### src/rtl/if_fetch_pkg.sv
// Shared types and constants for the instruction-fetch stage.
//   INST_NOP      : instruction word loaded into IF/ID when no valid word exists
//   if_state_e    : fetch FSM states (BOOT, RUN, STALL, DRAIN)
//   fetch_word_t  : one fetched slot {pc, inst} (plus misalign flag when
//                   IF_ALIGN_CHECK_EN is defined), used by IF/ID and the skid
package if_fetch_pkg;

  localparam logic [31:0] INST_NOP = 32'h0000_0000;

  typedef enum logic [1:0] {
    IF_BOOT  = 2'd0,
    IF_RUN   = 2'd1,
    IF_STALL = 2'd2,
    IF_DRAIN = 2'd3
  } if_state_e;

  typedef struct packed {
`ifdef IF_ALIGN_CHECK_EN
    logic        misalign;
`endif
    logic [31:0] pc;
    logic [31:0] inst;
  } fetch_word_t;

endpackage

### src/rtl/if_fetch_if.sv
// Instruction ROM bus between the fetch stage and a synchronous ROM.
//   inst_ce    : read enable, one read per asserted cycle
//   inst_addr  : byte address
//   inst_rdata : read data, valid the cycle after inst_ce=1
// master = fetch stage, slave = ROM.
interface if_fetch_if;

  logic        inst_ce;
  logic [31:0] inst_addr;
  logic [31:0] inst_rdata;

  modport master (output inst_ce, output inst_addr, input  inst_rdata);
  modport slave  (input  inst_ce, input  inst_addr, output inst_rdata);

endinterface

### src/rtl/if_fetch_skid_buf.sv
// if_skid_buf: 1-entry holding register for a fetched slot that arrives
// while the decode stage is stalled.
//   clk, rst  : clock, synchronous active-low reset
//   load_i    : capture data_i (takes priority over unload_i)
//   unload_i  : release the held entry
//   data_i    : incoming slot
//   valid_o   : entry held
//   data_o    : held slot
module if_skid_buf
  import if_fetch_pkg::*;
(
  input  logic        clk,
  input  logic        rst,
  input  logic        load_i,
  input  logic        unload_i,
  input  fetch_word_t data_i,
  output logic        valid_o,
  output fetch_word_t data_o
);

  logic        valid_q, valid_d;
  fetch_word_t data_q,  data_d;

  always_comb begin
    valid_d = valid_q;
    data_d  = data_q;
    if (load_i) begin
      valid_d = 1'b1;
      data_d  = data_i;
    end else if (unload_i) begin
      valid_d = 1'b0;
    end
  end

  always_ff @(posedge clk) begin
    if (!rst) begin
      valid_q <= 1'b0;
      data_q  <= '0;
    end else begin
      valid_q <= valid_d;
      data_q  <= data_d;
    end
  end

  assign valid_o = valid_q;
  assign data_o  = data_q;

endmodule

### src/rtl/if_fetch.sv
// if_fetch: instruction-fetch stage. Owns the PC, issues reads to a
// synchronous ROM and drives the IF/ID register into decode. MIPS
// delay-slot semantics: the word in flight when a redirect is taken is
// always delivered, and the redirect costs no bubble.
//   clk, rst          : clock, synchronous active-low reset
//   rom               : ROM bus (inst_ce / inst_addr / inst_rdata)
//   stall_i           : decode holds its instruction this cycle
//   branch_flag_i     : redirect for the instruction on pc_o/inst_o
//   target_address_i  : redirect target
//   pc_o, inst_o      : IF/ID register (inst_o = 0 when no valid word)
//   valid_o           : IF/ID holds a fetched instruction
//   fetch_misalign_o  : only with IF_ALIGN_CHECK_EN; slot came from a
//                       misaligned address and was not sent to the ROM
module if_fetch
  import if_fetch_pkg::*;
#(
  parameter logic [31:0] RESET_PC = 32'h8000_0000,
  parameter logic [31:0] PC_STEP  = 32'd4
) (
  input  logic              clk,
  input  logic              rst,
  if_fetch_if.master        rom,
  input  logic              stall_i,
  input  logic              branch_flag_i,
  input  logic [31:0]       target_address_i,
  output logic [31:0]       pc_o,
  output logic [31:0]       inst_o,
  output logic              valid_o
`ifdef IF_ALIGN_CHECK_EN
  ,
  output logic              fetch_misalign_o
`endif
);

  if_state_e   state_q, state_d;
  logic [31:0] fetch_pc_q, fetch_pc_d;
  logic        req_valid_q, req_valid_d;
  logic [31:0] req_pc_q, req_pc_d;
  logic        redir_pend_q, redir_pend_d;
  logic [31:0] redir_tgt_q, redir_tgt_d;
  fetch_word_t ifid_q, ifid_d;
  logic        valid_q, valid_d;
`ifdef IF_ALIGN_CHECK_EN
  logic        req_mis_q, req_mis_d;
`endif

  logic        issue, misalign;
  logic [31:0] addr;
  fetch_word_t resp, skid_data;
  logic        skid_load, skid_unload, skid_valid;

  // Issue path and PC mux
  always_comb begin
    issue = rst && (state_q == IF_RUN) && !stall_i;
    addr  = redir_pend_q  ? redir_tgt_q :
            branch_flag_i ? target_address_i : fetch_pc_q;
`ifdef IF_ALIGN_CHECK_EN
    misalign = (addr[1:0] != 2'b00);
`else
    misalign = 1'b0;
`endif
  end

  assign rom.inst_ce   = issue && !misalign;
  assign rom.inst_addr = addr;

  // Returned slot; a misaligned slot is delivered as a nop without a ROM read
  always_comb begin
    resp.pc   = req_pc_q;
    resp.inst = rom.inst_rdata;
`ifdef IF_ALIGN_CHECK_EN
    resp.misalign = req_mis_q;
    if (req_mis_q) resp.inst = INST_NOP;
`endif
  end

  // Issue stops the cycle stall_i rises, so at most one word ever needs parking.
  assign skid_load   = req_valid_q && stall_i;
  assign skid_unload = (state_q == IF_DRAIN) && !stall_i && skid_valid;

  if_skid_buf u_skid (
    .clk      (clk),
    .rst      (rst),
    .load_i   (skid_load),
    .unload_i (skid_unload),
    .data_i   (resp),
    .valid_o  (skid_valid),
    .data_o   (skid_data)
  );

  always_comb begin
    state_d      = state_q;
    fetch_pc_d   = fetch_pc_q;
    req_valid_d  = issue;
    req_pc_d     = req_pc_q;
    redir_pend_d = redir_pend_q;
    redir_tgt_d  = redir_tgt_q;
    ifid_d       = ifid_q;
    valid_d      = valid_q;
`ifdef IF_ALIGN_CHECK_EN
    req_mis_d    = req_mis_q;
`endif

    case (state_q)
      IF_BOOT:  state_d = IF_RUN;
      IF_RUN:   if (stall_i) state_d = IF_STALL;
      IF_STALL: if (!stall_i) state_d = skid_valid ? IF_DRAIN : IF_RUN;
      IF_DRAIN: state_d = stall_i ? IF_STALL : IF_RUN;
      default:  state_d = IF_BOOT;
    endcase

    if (issue) begin
      fetch_pc_d   = addr + PC_STEP;
      req_pc_d     = addr;
      redir_pend_d = 1'b0;
`ifdef IF_ALIGN_CHECK_EN
      req_mis_d    = misalign;
`endif
    end else if (branch_flag_i && !stall_i) begin
      // No slot to steer this cycle: remember the target for the next issue.
      redir_pend_d = 1'b1;
      redir_tgt_d  = target_address_i;
    end

    // While the skid is held outside DRAIN (stall release cycle) IF/ID keeps
    // its word so the skid word follows it in order.
    if (!stall_i) begin
      if (req_valid_q) begin
        ifid_d  = resp;
        valid_d = 1'b1;
      end else if (skid_unload) begin
        ifid_d  = skid_data;
        valid_d = 1'b1;
      end else if (!skid_valid) begin
        ifid_d.inst = INST_NOP;
`ifdef IF_ALIGN_CHECK_EN
        ifid_d.misalign = 1'b0;
`endif
        valid_d = 1'b0;
      end
    end
  end

  always_ff @(posedge clk) begin
    if (!rst) begin
      state_q      <= IF_BOOT;
      fetch_pc_q   <= RESET_PC;
      req_valid_q  <= 1'b0;
      req_pc_q     <= '0;
      redir_pend_q <= 1'b0;
      redir_tgt_q  <= '0;
      ifid_q       <= '0;
      valid_q      <= 1'b0;
`ifdef IF_ALIGN_CHECK_EN
      req_mis_q    <= 1'b0;
`endif
    end else begin
      state_q      <= state_d;
      fetch_pc_q   <= fetch_pc_d;
      req_valid_q  <= req_valid_d;
      req_pc_q     <= req_pc_d;
      redir_pend_q <= redir_pend_d;
      redir_tgt_q  <= redir_tgt_d;
      ifid_q       <= ifid_d;
      valid_q      <= valid_d;
`ifdef IF_ALIGN_CHECK_EN
      req_mis_q    <= req_mis_d;
`endif
    end
  end

  assign pc_o    = ifid_q.pc;
  assign inst_o  = ifid_q.inst;
  assign valid_o = valid_q;
`ifdef IF_ALIGN_CHECK_EN
  assign fetch_misalign_o = ifid_q.misalign;
`endif

endmodule
### src/flat_wrapper.sv
// flat-port wrapper written by rule: the top's interface ports become plain ports
module if_fetch_flat import if_fetch_pkg::*;
#(
  parameter logic [31:0] RESET_PC = 32'h8000_0000,
  parameter logic [31:0] PC_STEP  = 32'd4
)
  (clk, rst, stall_i, branch_flag_i, target_address_i, pc_o, inst_o, valid_o, rom_inst_ce, rom_inst_addr, rom_inst_rdata);
  if_fetch_if rom_i ();
  input  logic clk;
  input  logic rst;
  input  logic stall_i;
  input  logic branch_flag_i;
  input  logic [31:0] target_address_i;
  output logic [31:0] pc_o;
  output logic [31:0] inst_o;
  output logic valid_o;
  output wire logic [$bits(rom_i.inst_ce)-1:0] rom_inst_ce;
  output wire logic [$bits(rom_i.inst_addr)-1:0] rom_inst_addr;
  input wire logic [$bits(rom_i.inst_rdata)-1:0] rom_inst_rdata;
  assign rom_inst_ce = rom_i.inst_ce;
  assign rom_inst_addr = rom_i.inst_addr;
  assign rom_i.inst_rdata = rom_inst_rdata;
  if_fetch #(.RESET_PC(RESET_PC), .PC_STEP(PC_STEP)) u_core (.clk(clk), .rst(rst), .rom(rom_i), .stall_i(stall_i), .branch_flag_i(branch_flag_i), .target_address_i(target_address_i), .pc_o(pc_o), .inst_o(inst_o), .valid_o(valid_o));
endmodule
### config.mk
export PLATFORM = ihp-sg13g2
export DESIGN_NAME = if_fetch_flat
export DESIGN_NICKNAME = d
export VERILOG_FILES = /design/src/rtl/if_fetch_pkg.sv /design/src/rtl/if_fetch_if.sv /design/src/rtl/if_fetch_skid_buf.sv /design/src/rtl/if_fetch.sv /design/src/flat_wrapper.sv
export SDC_FILE = /design/constraint.sdc
export NUM_CORES = 1
export LEC_CHECK = 0
export BUFFER_PORTS_ARGS = -buffer_cell sg13g2_buf_2
export CORE_MARGIN = 20
export CORE_UTILIZATION = 49
export DETAILED_ROUTE_END_ITERATION = 8
export PLACE_DENSITY_LB_ADDON = 0.3
export SLEW_MARGIN = 20
export SYNTH_ARGS = -nofsm -noshare
export SYNTH_HDL_FRONTEND = slang
export SYNTH_HIERARCHICAL = 1
export SYNTH_SLANG_ARGS = --single-unit
### constraint.sdc
create_clock -name clk -period 2.58 [get_ports clk]
set_input_delay 0.258 -clock clk [delete_from_list [all_inputs] [get_ports clk]]
set_output_delay 0.258 -clock clk [all_outputs]
set_load 0.02 [all_outputs]
==> impl_results.md, run 1 <==
* Worst-path clk slew at 0.03 ns
* Ranking of synthesized cells by area: dfrbpq_1 (52%), nand2_1 (6.1%), mux2_1 (5.5%), o21ai_1 (5.2%), nor2_1 (3.7%)
* # nets final at 1801
* Syn Area/Cell at 17.0 µm²
* Crit. Startpoint: u_core/redir_pend_q
* Tap Count at 0
* GPL Wtd Cong at 0.512
* Initial core utilization at 50.5%
* Htree depth at 3
* DRT Pass-1 Iters at 4
* Worst EP arrival at 2.17 ns
* Cell area after layout at 26100 µm²
* WP data required at 2.74 ns
* Fin crit share at 77.8%
* Total chip power at 8680 µW
* Syn. warnings at 5
* Synth top area share at 51.7%
* TritonCTS clock tree: done
* Sw Ratio at 16.9%
* Die W at 250 µm
* Library cells used by synthesis at 32
* I/O Buffers at 165
* Static Leak at 1.18 µW
* CTS hold repair buffers at 0
* CP max FO at 8
* Tightest Pin Transition at 0.421 ns
* Cell Int Power at 7210 µW
* Largest net degree at the start of global routing at 9
* Reg2Reg Setup Slack at 0.57 ns
* IO Pins at 166
* 1st-iter DRT viols at 398
* CTS Buf Count at 38
* MaxCap Viol Count at 0
* WHS at 0.154 ns
* Vias at 9348
* Clock power share at 35.7%
* Fill count at 2275
* Cell Area, Placed at 24400 µm²
* CP startpoint kind: flop
* Post-CTS Resized at 0
* WL/cell at 23.3 µm
* Number of max-fanout violations in the final report at 0
* Grt ovf at 0
* P&R area growth vs syn at 20.6%
* Minimum clock period at 2.01 ns
* HPWL after DPL at 32400 µm
* Slew headroom at 83.2%
* Crit path capture: u_core/fetch_pc_q[22]
* Skew final at 0.00534 ns
* # diodes at 0
* Initial antenna violation count at 0
* Outcome: complete, no violations
* Row count at 54
* Largest area contributor in the netlist: dfrbpq_1
* Post-CTS setup buffers at 0
* Crit end category: flop
* Fmax at 498 MHz
* Gate Count Post-Synth at 1274
* Die Span Y at 250 µm
* Hold Vio Cnt, Final at 0
* Layout cell share with drive strength beyond 1 at 16.1%
* Vias in the first global route at 9738
* Final WL at 40500 µm
* Syn Std Cell Area at 21600 µm²
* Root Buffer: buf_8
* Seq pwr share at 57.3%
* CTS Sinks at 228
* Part of the Yosys area used for sequential elements at 51.7%
* Crit Path Category: flop to flop
* Pwr dens at 333 nW/µm²
* Die area at 62500 µm²
* Reg-to-reg critical path endpoint: u_core/fetch_pc_q[22]
* Total GRT Usage at 8.47%
* Fin Setup TNS at 0 ns
* Yosys reg bits at 228
* Worst r2r path cells at 9
* Combinational share of power at 6.9%
* Core Region at 42800 µm²
* Clock Tree Buf Depth at 3
* Reg2reg start: u_core/redir_pend_q
* Drc violations at 0
* Final setup viols at 0
* Post-DRT Antenna Nets at 0
* Clock Latency Late Sink at 0.29 ns
* Vias per cell at 5.39
* Min-delay worst type: primary input to flop
* P_sw at 1470 µW
* Max-slew violations at 0
* VDD IR max at 0.00966 V
* First-pass GRT wire length at 62900 µm
* Post-layout util at 60.9%
* RSZ-0062 raised after global routing: no
[synth_stat cells]
library cell  instances
nor3_2                7
buf_4                 6
a22oi_1              44
a21oi_1              74
a21oi_2              49
a21o_1                4
nand2_1             182
nor4_1                4
inv_1                46
nand2b_1             77
dfrbpq_1            228
buf_8                15
tiehi                 2
a221oi_1              1
and2_1               26
nand3_1               7
nor4_2                8
buf_1                71
nand2_2               2
mux2_1               65
and3_1                2
buf_2                10
nor2b_1              38
inv_2                 1
nor3_1               33
o21ai_1             124
and4_1                1
nor2_1              109
nand4_1               3
xnor2_1              27
or2_1                 1
buf_16                7
[critical path, cell delays in order (launching register included)]
cell and delay (ns):
dfrbpq_1 0.24, inv_2 0.10, buf_1 0.20, a21oi_1 0.25
nor4_2 0.23, nand4_1 0.29, buf_2 0.21, nor4_1 0.17
xnor2_1 0.14, o21ai_1 0.07
[layer usage]
metal	wire [µm]	GRT usage [%]	share of wire, %
Metal4	478	0.0491	1.2
Metal2	21100	20.1	52
Metal5	0	0	0
Metal3	18900	14.3	47
[registers in the layout, summed over array words and instances (netlist names), 2 cells and up]
signal                flops
u_core/fetch_pc_q        32
u_core/inst_o            32
u_core/pc_o              32
u_core/redir_tgt_q       32
u_core/req_pc_q          30
u_core/state_q            2
u_core/u_skid/data_o     64
[stage by stage]
| stage | setup WS [ns] | cells |
|---|---|---|
| 3_3_place_gp | 0.386 | 1693 |
| 2_1_floorplan | 0.893 | 1500 |
| 5_1_grt | 0.356 | 1735 |
| 6_report | 0.571 | 1735 |
| 3_5_place_dp | 0.357 | 1693 |
| 4_1_cts | 0.566 | 1735 |
[layout by cell type (no fill, tap or decap)]
master,count
a21oi_1,74
nand3_1,7
nor3_2,7
inv_1,46
and3_1,2
nand4_1,3
tiehi,228
and4_1,1
buf_1,132
xnor2_1,27
nand2_1,182
nand2b_1,77
buf_8,9
mux2_1,65
inv_2,1
and2_1,26
a21oi_2,49
nor4_1,4
a22oi_1,44
o21ai_1,124
a221oi_1,1
buf_2,170
nor4_2,8
nor2_1,109
nand2_2,2
dfrbpq_1,228
or2_1,1
a21o_1,4
inv_4,1
nor2b_1,38
buf_16,32
nor3_1,33
[how the worst min path moves through the flow]
stage                           from                     end  slack [ns]  cells after the start
2_1_floorplan  u_core/fetch_pc_q[24]   u_core/fetch_pc_q[24]        0.26                      2
3_3_place_gp   u_core/fetch_pc_q[14]   u_core/fetch_pc_q[14]        0.28                      2
3_5_place_dp   u_core/fetch_pc_q[11]   u_core/fetch_pc_q[11]        0.29                      2
4_1_cts         target_address_i[28]  u_core/redir_tgt_q[28]        0.13                      3
5_1_grt          target_address_i[2]   u_core/redir_tgt_q[2]        0.13                      3
6_report         target_address_i[5]   u_core/redir_tgt_q[5]        0.15                      3
[cells by family after synthesis]
logic type | after synthesis | share of synthesized area (%)
buf+inv | 156 | 7.50
flops | 228 | 51.7
xor+xnor | 27 | 1.81
simple gates | 500 | 19.4
compound gates | 296 | 14.1
other cells | 2 | 0.0671
mux | 65 | 5.46
[area by class of cell]
cell class	count	area, µm²	area share (%)
sequential	228	11200	42.8
multi-input combinational	888	8810	33.8
timing repair buffer	302	2500	9.59
clock buffer	41	1660	6.38
tie	228	1650	6.35
inverter	47	258	0.988
clock inverter	1	10.9	0.0418
[power by group through the flow]
stage / registers (µW) / clock network (µW) / logic (µW)
2_1_floorplan: 5030 / 0 / 394
3_3_place_gp: 5020 / 0 / 589
3_5_place_dp: 5020 / 0 / 598
4_1_cts: 4980 / 3140 / 601
5_1_grt: 4990 / 3270 / 671
6_report: 4980 / 3100 / 603
Note: power is estimated with default switching activity, not from simulation.
==> inputs of run 2 (changes only) <==
Clock period 2.58 ns to 1.8 ns, I/O delays scaled along.
==> run 2 against run 1 <==
Core utilization up 1.0 points. Sequential share of layout area shrank 0.69 points. Clock skew is 0.0019 ns higher. Maximum frequency grew 20%. Total power increased by 44%. Via count rose by 2.7%.
==> impl_results.md, run 2 (synthesized netlist as in run 1, its figures left out) <==
* Outcome: complete, no violations
* Largest net degree at the start of global routing at 9 (unchanged)
* Crit Path Category: flop to flop
* Hold Path Cell Cnt at 3 (unchanged)
* Final setup viols at 0 (unchanged)
* Clock Latency Late Sink at 0.29 ns (about the same)
* Worst-path clk slew at 0.03 ns (about the same)
* Vias per cell at 5.39 (about the same)
* VDD IR max at 0.0166 V (+72%)
* Hold Vio Cnt, Final at 0 (unchanged)
* Reg2reg start: u_core/redir_pend_q
* Core Region at 42800 µm² (unchanged)
* Register Area at 11200 µm² (unchanged)
* WP data required at 1.97 ns (-0.77 ns)
* CP startpoint kind: flop
* Fmax at 597 MHz (+20%)
* Reg-to-reg critical path endpoint: u_core/fetch_pc_q[26]
* Total GRT Usage at 8.72% (+0.25 points)
* RSZ-0062 raised after global routing: no
* Metal4 wire len at 597 µm (+25%)
* HPWL after DPL at 33400 µm (+3.0%)
* CTS Sinks at 228 (unchanged)
* I/O Buffers at 165 (unchanged)
* Minimum clock period at 1.67 ns (-0.334 ns)
* Layout cell share with drive strength beyond 1 at 16.5% (+0.44 points)
* Die Span Y at 250 µm (unchanged)
* DRT Pass-1 Iters at 4 (unchanged)
* Crit end category: flop
* Htree depth at 3 (unchanged)
* Fill count at 2227 (-2.1%)
* Wl on Metal2 at 21900 µm (+4.1%)
* Grt ovf at 0 (unchanged)
* Min-delay src: target_address_i[25]
* Max FFs per register at 64 (unchanged)
* Die area at 62500 µm² (unchanged)
* Worst r2r path cells at 10 (+1)
* Static Leak at 1.17 µW (-1.2%)
* Row count at 54 (unchanged)
* WL/cell at 23.4 µm (+0.23%)
* Vias in the first global route at 9971 (+2.4%)
* Final WL at 41600 µm (+2.8%)
* Fin crit share at 93.0% (+15 points)
* Number of max-fanout violations in the final report at 0 (unchanged)
* Area of the multi-input gates at 8820 µm² (+0.12%)
* MaxCap Viol Count at 0 (unchanged)
* # nets final at 1846 (+2.5%)
* Skew final at 0.00723 ns (+0.00189 ns)
* Pwr dens at 472 nW/µm² (+42%)
* Initial antenna violation count at 0 (unchanged)
* Min-delay worst type: primary input to flop
* Tap Count at 0 (unchanged)
* Reg2Reg Setup Slack at 0.13 ns (-0.45 ns)
* GPL Wtd Cong at 0.513 (+0.23%)
* IO Pins at 166 (unchanged)
* Vias at 9596 (+2.7%)
* First-pass GRT wire length at 64700 µm (+2.7%)
* Post-DRT Antenna Nets at 0 (unchanged)
* 1st-iter DRT viols at 400 (+0.50%)
* CTS hold repair buffers at 0 (unchanged)
* Worst EP arrival at 1.84 ns (-0.33 ns)
* Slew headroom at 89.2% (+6.0 points)
* CTS Buf Count at 38 (unchanged)
* Clock Tree Buf Depth at 3 (unchanged)
* P&R area growth vs syn at 22.6%
* # diodes at 0 (unchanged)
* Root Buffer: buf_8
* Die W at 250 µm (unchanged)
* Metal3 Wirelength at 19100 µm (+0.83%)
* TritonCTS clock tree: done
* CP max FO at 8 (unchanged)
* Max-slew violations at 0 (unchanged)
* Fin Setup TNS at 0 ns (unchanged)
* Tightest Pin Transition at 0.270 ns (-0.151 ns)
* Drc violations at 0 (unchanged)
* Crit. Startpoint: u_core/redir_pend_q
* Post-layout util at 61.9% (+1.0 points)
* Commonest non-fill, non-tap cells in the layout: dfrbpq_1 (228), tiehi (228), nand2_1 (182)
* Hold EP: u_core/redir_tgt_q[25]
* Initial core utilization at 50.5% (unchanged)
[run 2: metal layers]
layer	part of all wire (%)	track usage (%)	vias up
Metal1	-	-	5212
Metal5	0	0	-
Metal2	53	21.1	4276
Metal3	46	14.4	108
Metal4	1.4	0	0
[run 2: worst max-delay path, cell delays in order (launching register included)]
cell and delay [ns]:
dfrbpq_1 0.22, buf_2 0.13, buf_1 0.15, and2_1 0.12, a21oi_1 0.05, nor4_2 0.19, nand2_2 0.09, buf_1 0.14
nor4_1 0.22, xnor2_1 0.15, o21ai_1 0.07
[run 2: worst max path at each step]
stage	depth (start not counted)	to	slack (ns)
final	10	u_core/fetch_pc_q[26]	0.13
after global routing	10	u_core/fetch_pc_q[26]	0.0003
after CTS	10	u_core/fetch_pc_q[26]	0.07
after detailed placement	11	u_core/fetch_pc_q[26]	0.01
after global placement	9	u_core/fetch_pc_q[30]	0.08
after floorplan	10	u_core/fetch_pc_q[30]	0.19
[run 2: per-stage QoR]
| stage | worst slack, ns | hold slack [ns] | area (µm²) | instances | power (µW) |
|---|---|---|---|---|---|
| after detailed placement | 0.0104 | 0.287 | 24800 | 1738 | 8090 |
| final | 0.125 | 0.0699 | 26500 | 1780 | 12500 |
| after floorplan | 0.191 | 0.260 | 23300 | 1500 | 7770 |
| after CTS | 0.0727 | 0.0421 | 26500 | 1780 | 12600 |
| after global placement | 0.0827 | 0.281 | 24800 | 1737 | 8070 |
| after global routing | 0.000279 | 0.0411 | 26500 | 1780 | 12900 |
[run 2: area by class of cell]
type	instances	area share, %
sequential	228	42.2
multi-input combinational	888	33.3
timing repair buffer	347	11.0
clock buffer	41	6.28
tie	228	6.25
inverter	47	0.972
clock inverter	1	0.0411
[run 2: timing repair]
action / CTS / global route
endpoints found under the setup margin: 0 / 3
gates resized for setup: 0 / 2
setup buffers: 0 / 0
[run 2: power breakdown]
part	internal [µW]	switching, µW	total (µW)
Sequential	7070	66.2	7140
Clock	2950	1500	4450
Combinational	340	569	909
==> inputs of run 3 (changes only) <==
Settings changed: ABC_AREA from default to 1.
==> run 3 against run 2 <==
The run now ends with negative setup slack unresolved. Clock power about the same. Combinational power rose by 28%. First-iteration DRC count is 11% higher. Sequential power grew 1%. Clock-buffer cell count unchanged. Worst hold slack better by 0.0096 ns. Critical endpoint is now u_core/fetch_pc_q[30]. Critical path depth increased by 9. Core utilization up 2.5 points. Clock skew fell by 0.0021 ns. Register-to-register slack worse by 0.59 ns. Maximum frequency decreased by 26%. Design area rose by 3.3%.
==> impl_results.md, run 3 <==
* CTS Buf Count at 38 (unchanged)
* DRT Pass-1 Iters at 5 (+1)
* Final setup viols at 18 (+18)
* TritonCTS clock tree: done
* Slowest cell on the critical path: dfrbpq_2
* Fill count at 2166 (-2.7%)
* Hold EP: u_core/u_skid/data_o[2]
* Commonest non-fill, non-tap cells in the layout: buf_1 (249), tiehi (228), dfrbpq_1 (227)
* Cell Area, Placed at 25000 µm² (+0.88%)
* Total GRT Usage at 8.81% (+0.093 points)
* Tightest Pin Transition at 0.245 ns (-0.0253 ns)
* VDD IR max at 0.00624 V (-62%)
* Pwr dens at 469 nW/µm² (-0.58%)
* Largest area contributor in the netlist: dfrbpq_1
* Min-delay src: rom_inst_rdata[2]
* Yosys reg bits at 228 (unchanged)
* Metal4 wire len at 854 µm (+43%)
* Vias at 9977 (+4.0%)
* First-pass GRT wire length at 65500 µm (+1.3%)
* Total chip power at 12800 µW (+2.7%)
* Outcome: finished with violations
* Tap Count at 0 (unchanged)
* Critical path's most frequent cell: nor3_2
* Wl on Metal2 at 21200 µm (-3.4%)
* Failing checks: negative setup slack
* Fin crit share at 126% (+33 points)
* Vias in the first global route at 10400 (+4.5%)
* Max-slew violations at 0 (unchanged)
* MaxCap Viol Count at 0 (unchanged)
* Skew final at 0.00509 ns (-0.00214 ns)
* Fin cells at 1907 (+7.1%)
* Hold Vio Cnt, Final at 0 (unchanged)
* Hold Path Cell Cnt at 3 (unchanged)
* HPWL after DPL at 32800 µm (-1.7%)
* Most common cell after layout, fill and taps aside: buf_1
* 1st-iter DRT viols at 442 (+11%)
* IO Pins at 166 (unchanged)
* Syn Std Cell Area at 21400 µm² (-1.2%)
* Grt ovf at 0 (unchanged)
* Row count at 54 (unchanged)
* Die area at 61900 µm² (-1.0%)
* Final WL at 41500 µm (-0.33%)
* Placed cell count at 1820 (+4.7%)
* RSZ-0062 raised after global routing: yes
* Top delay family on crit path: simple AND/OR/NAND/NOR gates
* Vias per cell at 5.23 (-3.0%)
* Reg2reg start: u_core/redir_pend_q
* P&R area growth vs syn at 28.2%
* Ranking of synthesized cells by area: dfrbpq_1 (52%), a21oi_1 (6.9%), o21ai_1 (6.5%), nor2_2 (5.6%), nor3_2 (5.0%)
* Synth top area share at 52.3% (+0.63 points)
* CP Buf/Inv Count at 3 (unchanged)
* Drc violations at 0 (unchanged)
* Reg-to-reg critical path endpoint: u_core/fetch_pc_q[30]
* Slew headroom at 90.2% (+1.0 points)
* Worst r2r path cells at 19 (+9)
* Max FFs per register at 64 (unchanged)
* Post-DRT Antenna Nets at 0 (unchanged)
* Fmax at 441 MHz (-26%)
* Minimum clock period at 2.27 ns (+0.594 ns)
* Initial antenna violation count at 0 (unchanged)
* Clock Tree Buf Depth at 3 (unchanged)
* Commonest cells in the synthesized netlist: dfrbpq_1 (228), a21oi_1 (163), o21ai_1 (152)
* Initial core utilization at 50.2% (-0.26 points)
* # diodes at 0 (unchanged)
* WL/cell at 21.8 µm (-7.0%)
* Gate Count Post-Synth at 1276 (+0.16%)
* Worst-path clk slew at 0.02 ns (about the same)
* Setup WS post-layout at -0.468 ns (-0.594 ns)
* Layout cell share with drive strength beyond 1 at 24.2% (+7.7 points)
* Crit Path Category: flop to flop
* Die Span Y at 249 µm (-0.51%)
* Min-delay worst type: primary input to flop
* Cell area after layout at 27400 µm² (+3.3%)
* Number of max-fanout violations in the final report at 0 (unchanged)
* Top FF cell, synth: dfrbpq_1
* Root Buffer: buf_8
* Register Area at 11200 µm² (about the same)
* Dominant cell by count in the synthesized netlist: dfrbpq_1
* WP data required at 1.97 ns (about the same)
* Static Leak at 1.11 µW (-4.9%)
* Syn. warnings at 5 (unchanged)
* Reg2Reg Setup Slack at -0.47 ns (-0.59 ns)
* Metal3 Wirelength at 19500 µm (+1.8%)
* I/O Buffers at 165 (unchanged)
* Clock Latency Late Sink at 0.29 ns (about the same)
* CTS Sinks at 228 (unchanged)
* Core Region at 42500 µm² (-0.69%)
* # nets final at 1973 (+6.9%)
* Die W at 249 µm (-0.51%)
* CTS hold repair buffers at 0 (unchanged)
* Part of the Yosys area used for sequential elements at 52.3% (+0.63 points)
* Syn Area/Cell at 16.7 µm² (-1.4%)
* Sequence of cells on the critical path: inv_4 > nor2_2 > buf_2 > a21oi_2 > nand2_2 > nor3_2 > nand4_1 > nor3_2 > nand4_1 > nor3_2 > nand4_1 > nor3_2 > nand4_1 > buf_2 > nor3_2 > nand3_1 > nand2_1 > nand2_2 > nand2_2
* Worst EP arrival at 2.44 ns (+0.60 ns)
* Htree depth at 3 (unchanged)
* CP max stage delay at 0.21 ns (about the same)
* GPL Wtd Cong at 0.548 (+6.8%)
* Library cells used by synthesis at 29 (-9.4%)
* DR top layer: Metal4
* Largest net degree at the start of global routing at 9 (unchanged)
* CP max FO at 7 (-1)
* Fin Setup TNS at -4.50 ns (-4.50 ns)
* Area of the multi-input gates at 8240 µm² (-6.6%)
* Crit end category: flop
* CP startpoint kind: flop
## run 3: cell count changes after synthesis, moves of 58 or more
cell	change
mux2_1	-65
nand2_1	-72
inv_1	+59
nand2b_1	-76
nor3_2	+58
nor2_1	-69
a21oi_1	+89
nor2_2	+110
## run 3: area by class of cell
cell class | count | share of cell area (%)
clock buffers | 41 | 6.08
clock inverters | 1 | 0.0398
inverters | 109 | 2.27
multi-input cells | 837 | 30.1
flip-flops and latches | 228 | 40.8
tie cells | 228 | 6.04
repair buffers | 463 | 14.7
## run 3: power breakdown
group          switching (µW)  internal [µW]
logic                     700            457
registers                83.9           7150
clock network            1500           2950
total                    2290          10600
## run 3: worst reg2reg max path, stage delays in order, from the launching register on
cell and delay [ns]:
dfrbpq_2 0.21, inv_4 0.06, nor2_2 0.04, buf_2 0.07
a21oi_2 0.07, nand2_2 0.07, nor3_2 0.11, nand4_1 0.21
nor3_2 0.12, nand4_1 0.16, nor3_2 0.12, nand4_1 0.17
nor3_2 0.12, nand4_1 0.12, buf_2 0.11, nor3_2 0.11
nand3_1 0.13, nand2_1 0.07, nand2_2 0.05, nand2_2 0.03
## run 3: repair_timing
item	CTS	global route
endpoints found under the setup margin	41	37
pin swaps	17	30
setup buffers	37	16
resized for setup	34	35
hold endpoints to repair	0	0
## run 3: per-stage QoR
step / hold WS (ns) / setup slack, ns / util [%]
detailed placement: 0.287 / -0.544 / 58.9
floorplan: 0.267 / -0.493 / -
global route: 0.0481 / -0.624 / 64.4
global placement: 0.281 / -0.447 / 58.9
CTS: 0.0526 / -0.413 / 63.7
finish: 0.0795 / -0.468 / 64.4
## run 3: worst max-delay path by stage
stage | startpoint | to | slack [ns] | cells past startpoint
final | u_core/redir_pend_q | u_core/fetch_pc_q[30] | -0.47 | 19
after global routing | u_core/fetch_pc_q[4] | u_core/fetch_pc_q[30] | -0.62 | 17
after CTS | u_core/redir_pend_q | u_core/fetch_pc_q[26] | -0.41 | 15
after detailed placement | branch_flag_i | u_core/fetch_pc_q[26] | -0.54 | 16
after global placement | branch_flag_i | u_core/fetch_pc_q[26] | -0.45 | 16
after floorplan | branch_flag_i | u_core/fetch_pc_q[30] | -0.49 | 19
## run 3: metal layers
metal | global-route usage [%] | vias to the layer above
Metal1 | - | 5507
Metal2 | 20.9 | 4290
Metal3 | 14.9 | 180
Metal4 | 0.0779 | 0
Metal5 | 0 | -
## run 3: cells by family (layout without fill, tap and decap cells)
| kind of cell | count (synthesis) | count (layout) | synth area share (%) |
|---|---|---|---|
| xor+xnor | 1 | 1 | 0.0680 |
| compound gates | 380 | 380 | 16.7 |
| buf+inv | 209 | 614 | 9.42 |
| other cells | 2 | 228 | 0.0680 |
| simple gates | 456 | 456 | 21.4 |
| flops | 228 | 228 | 52.3 |
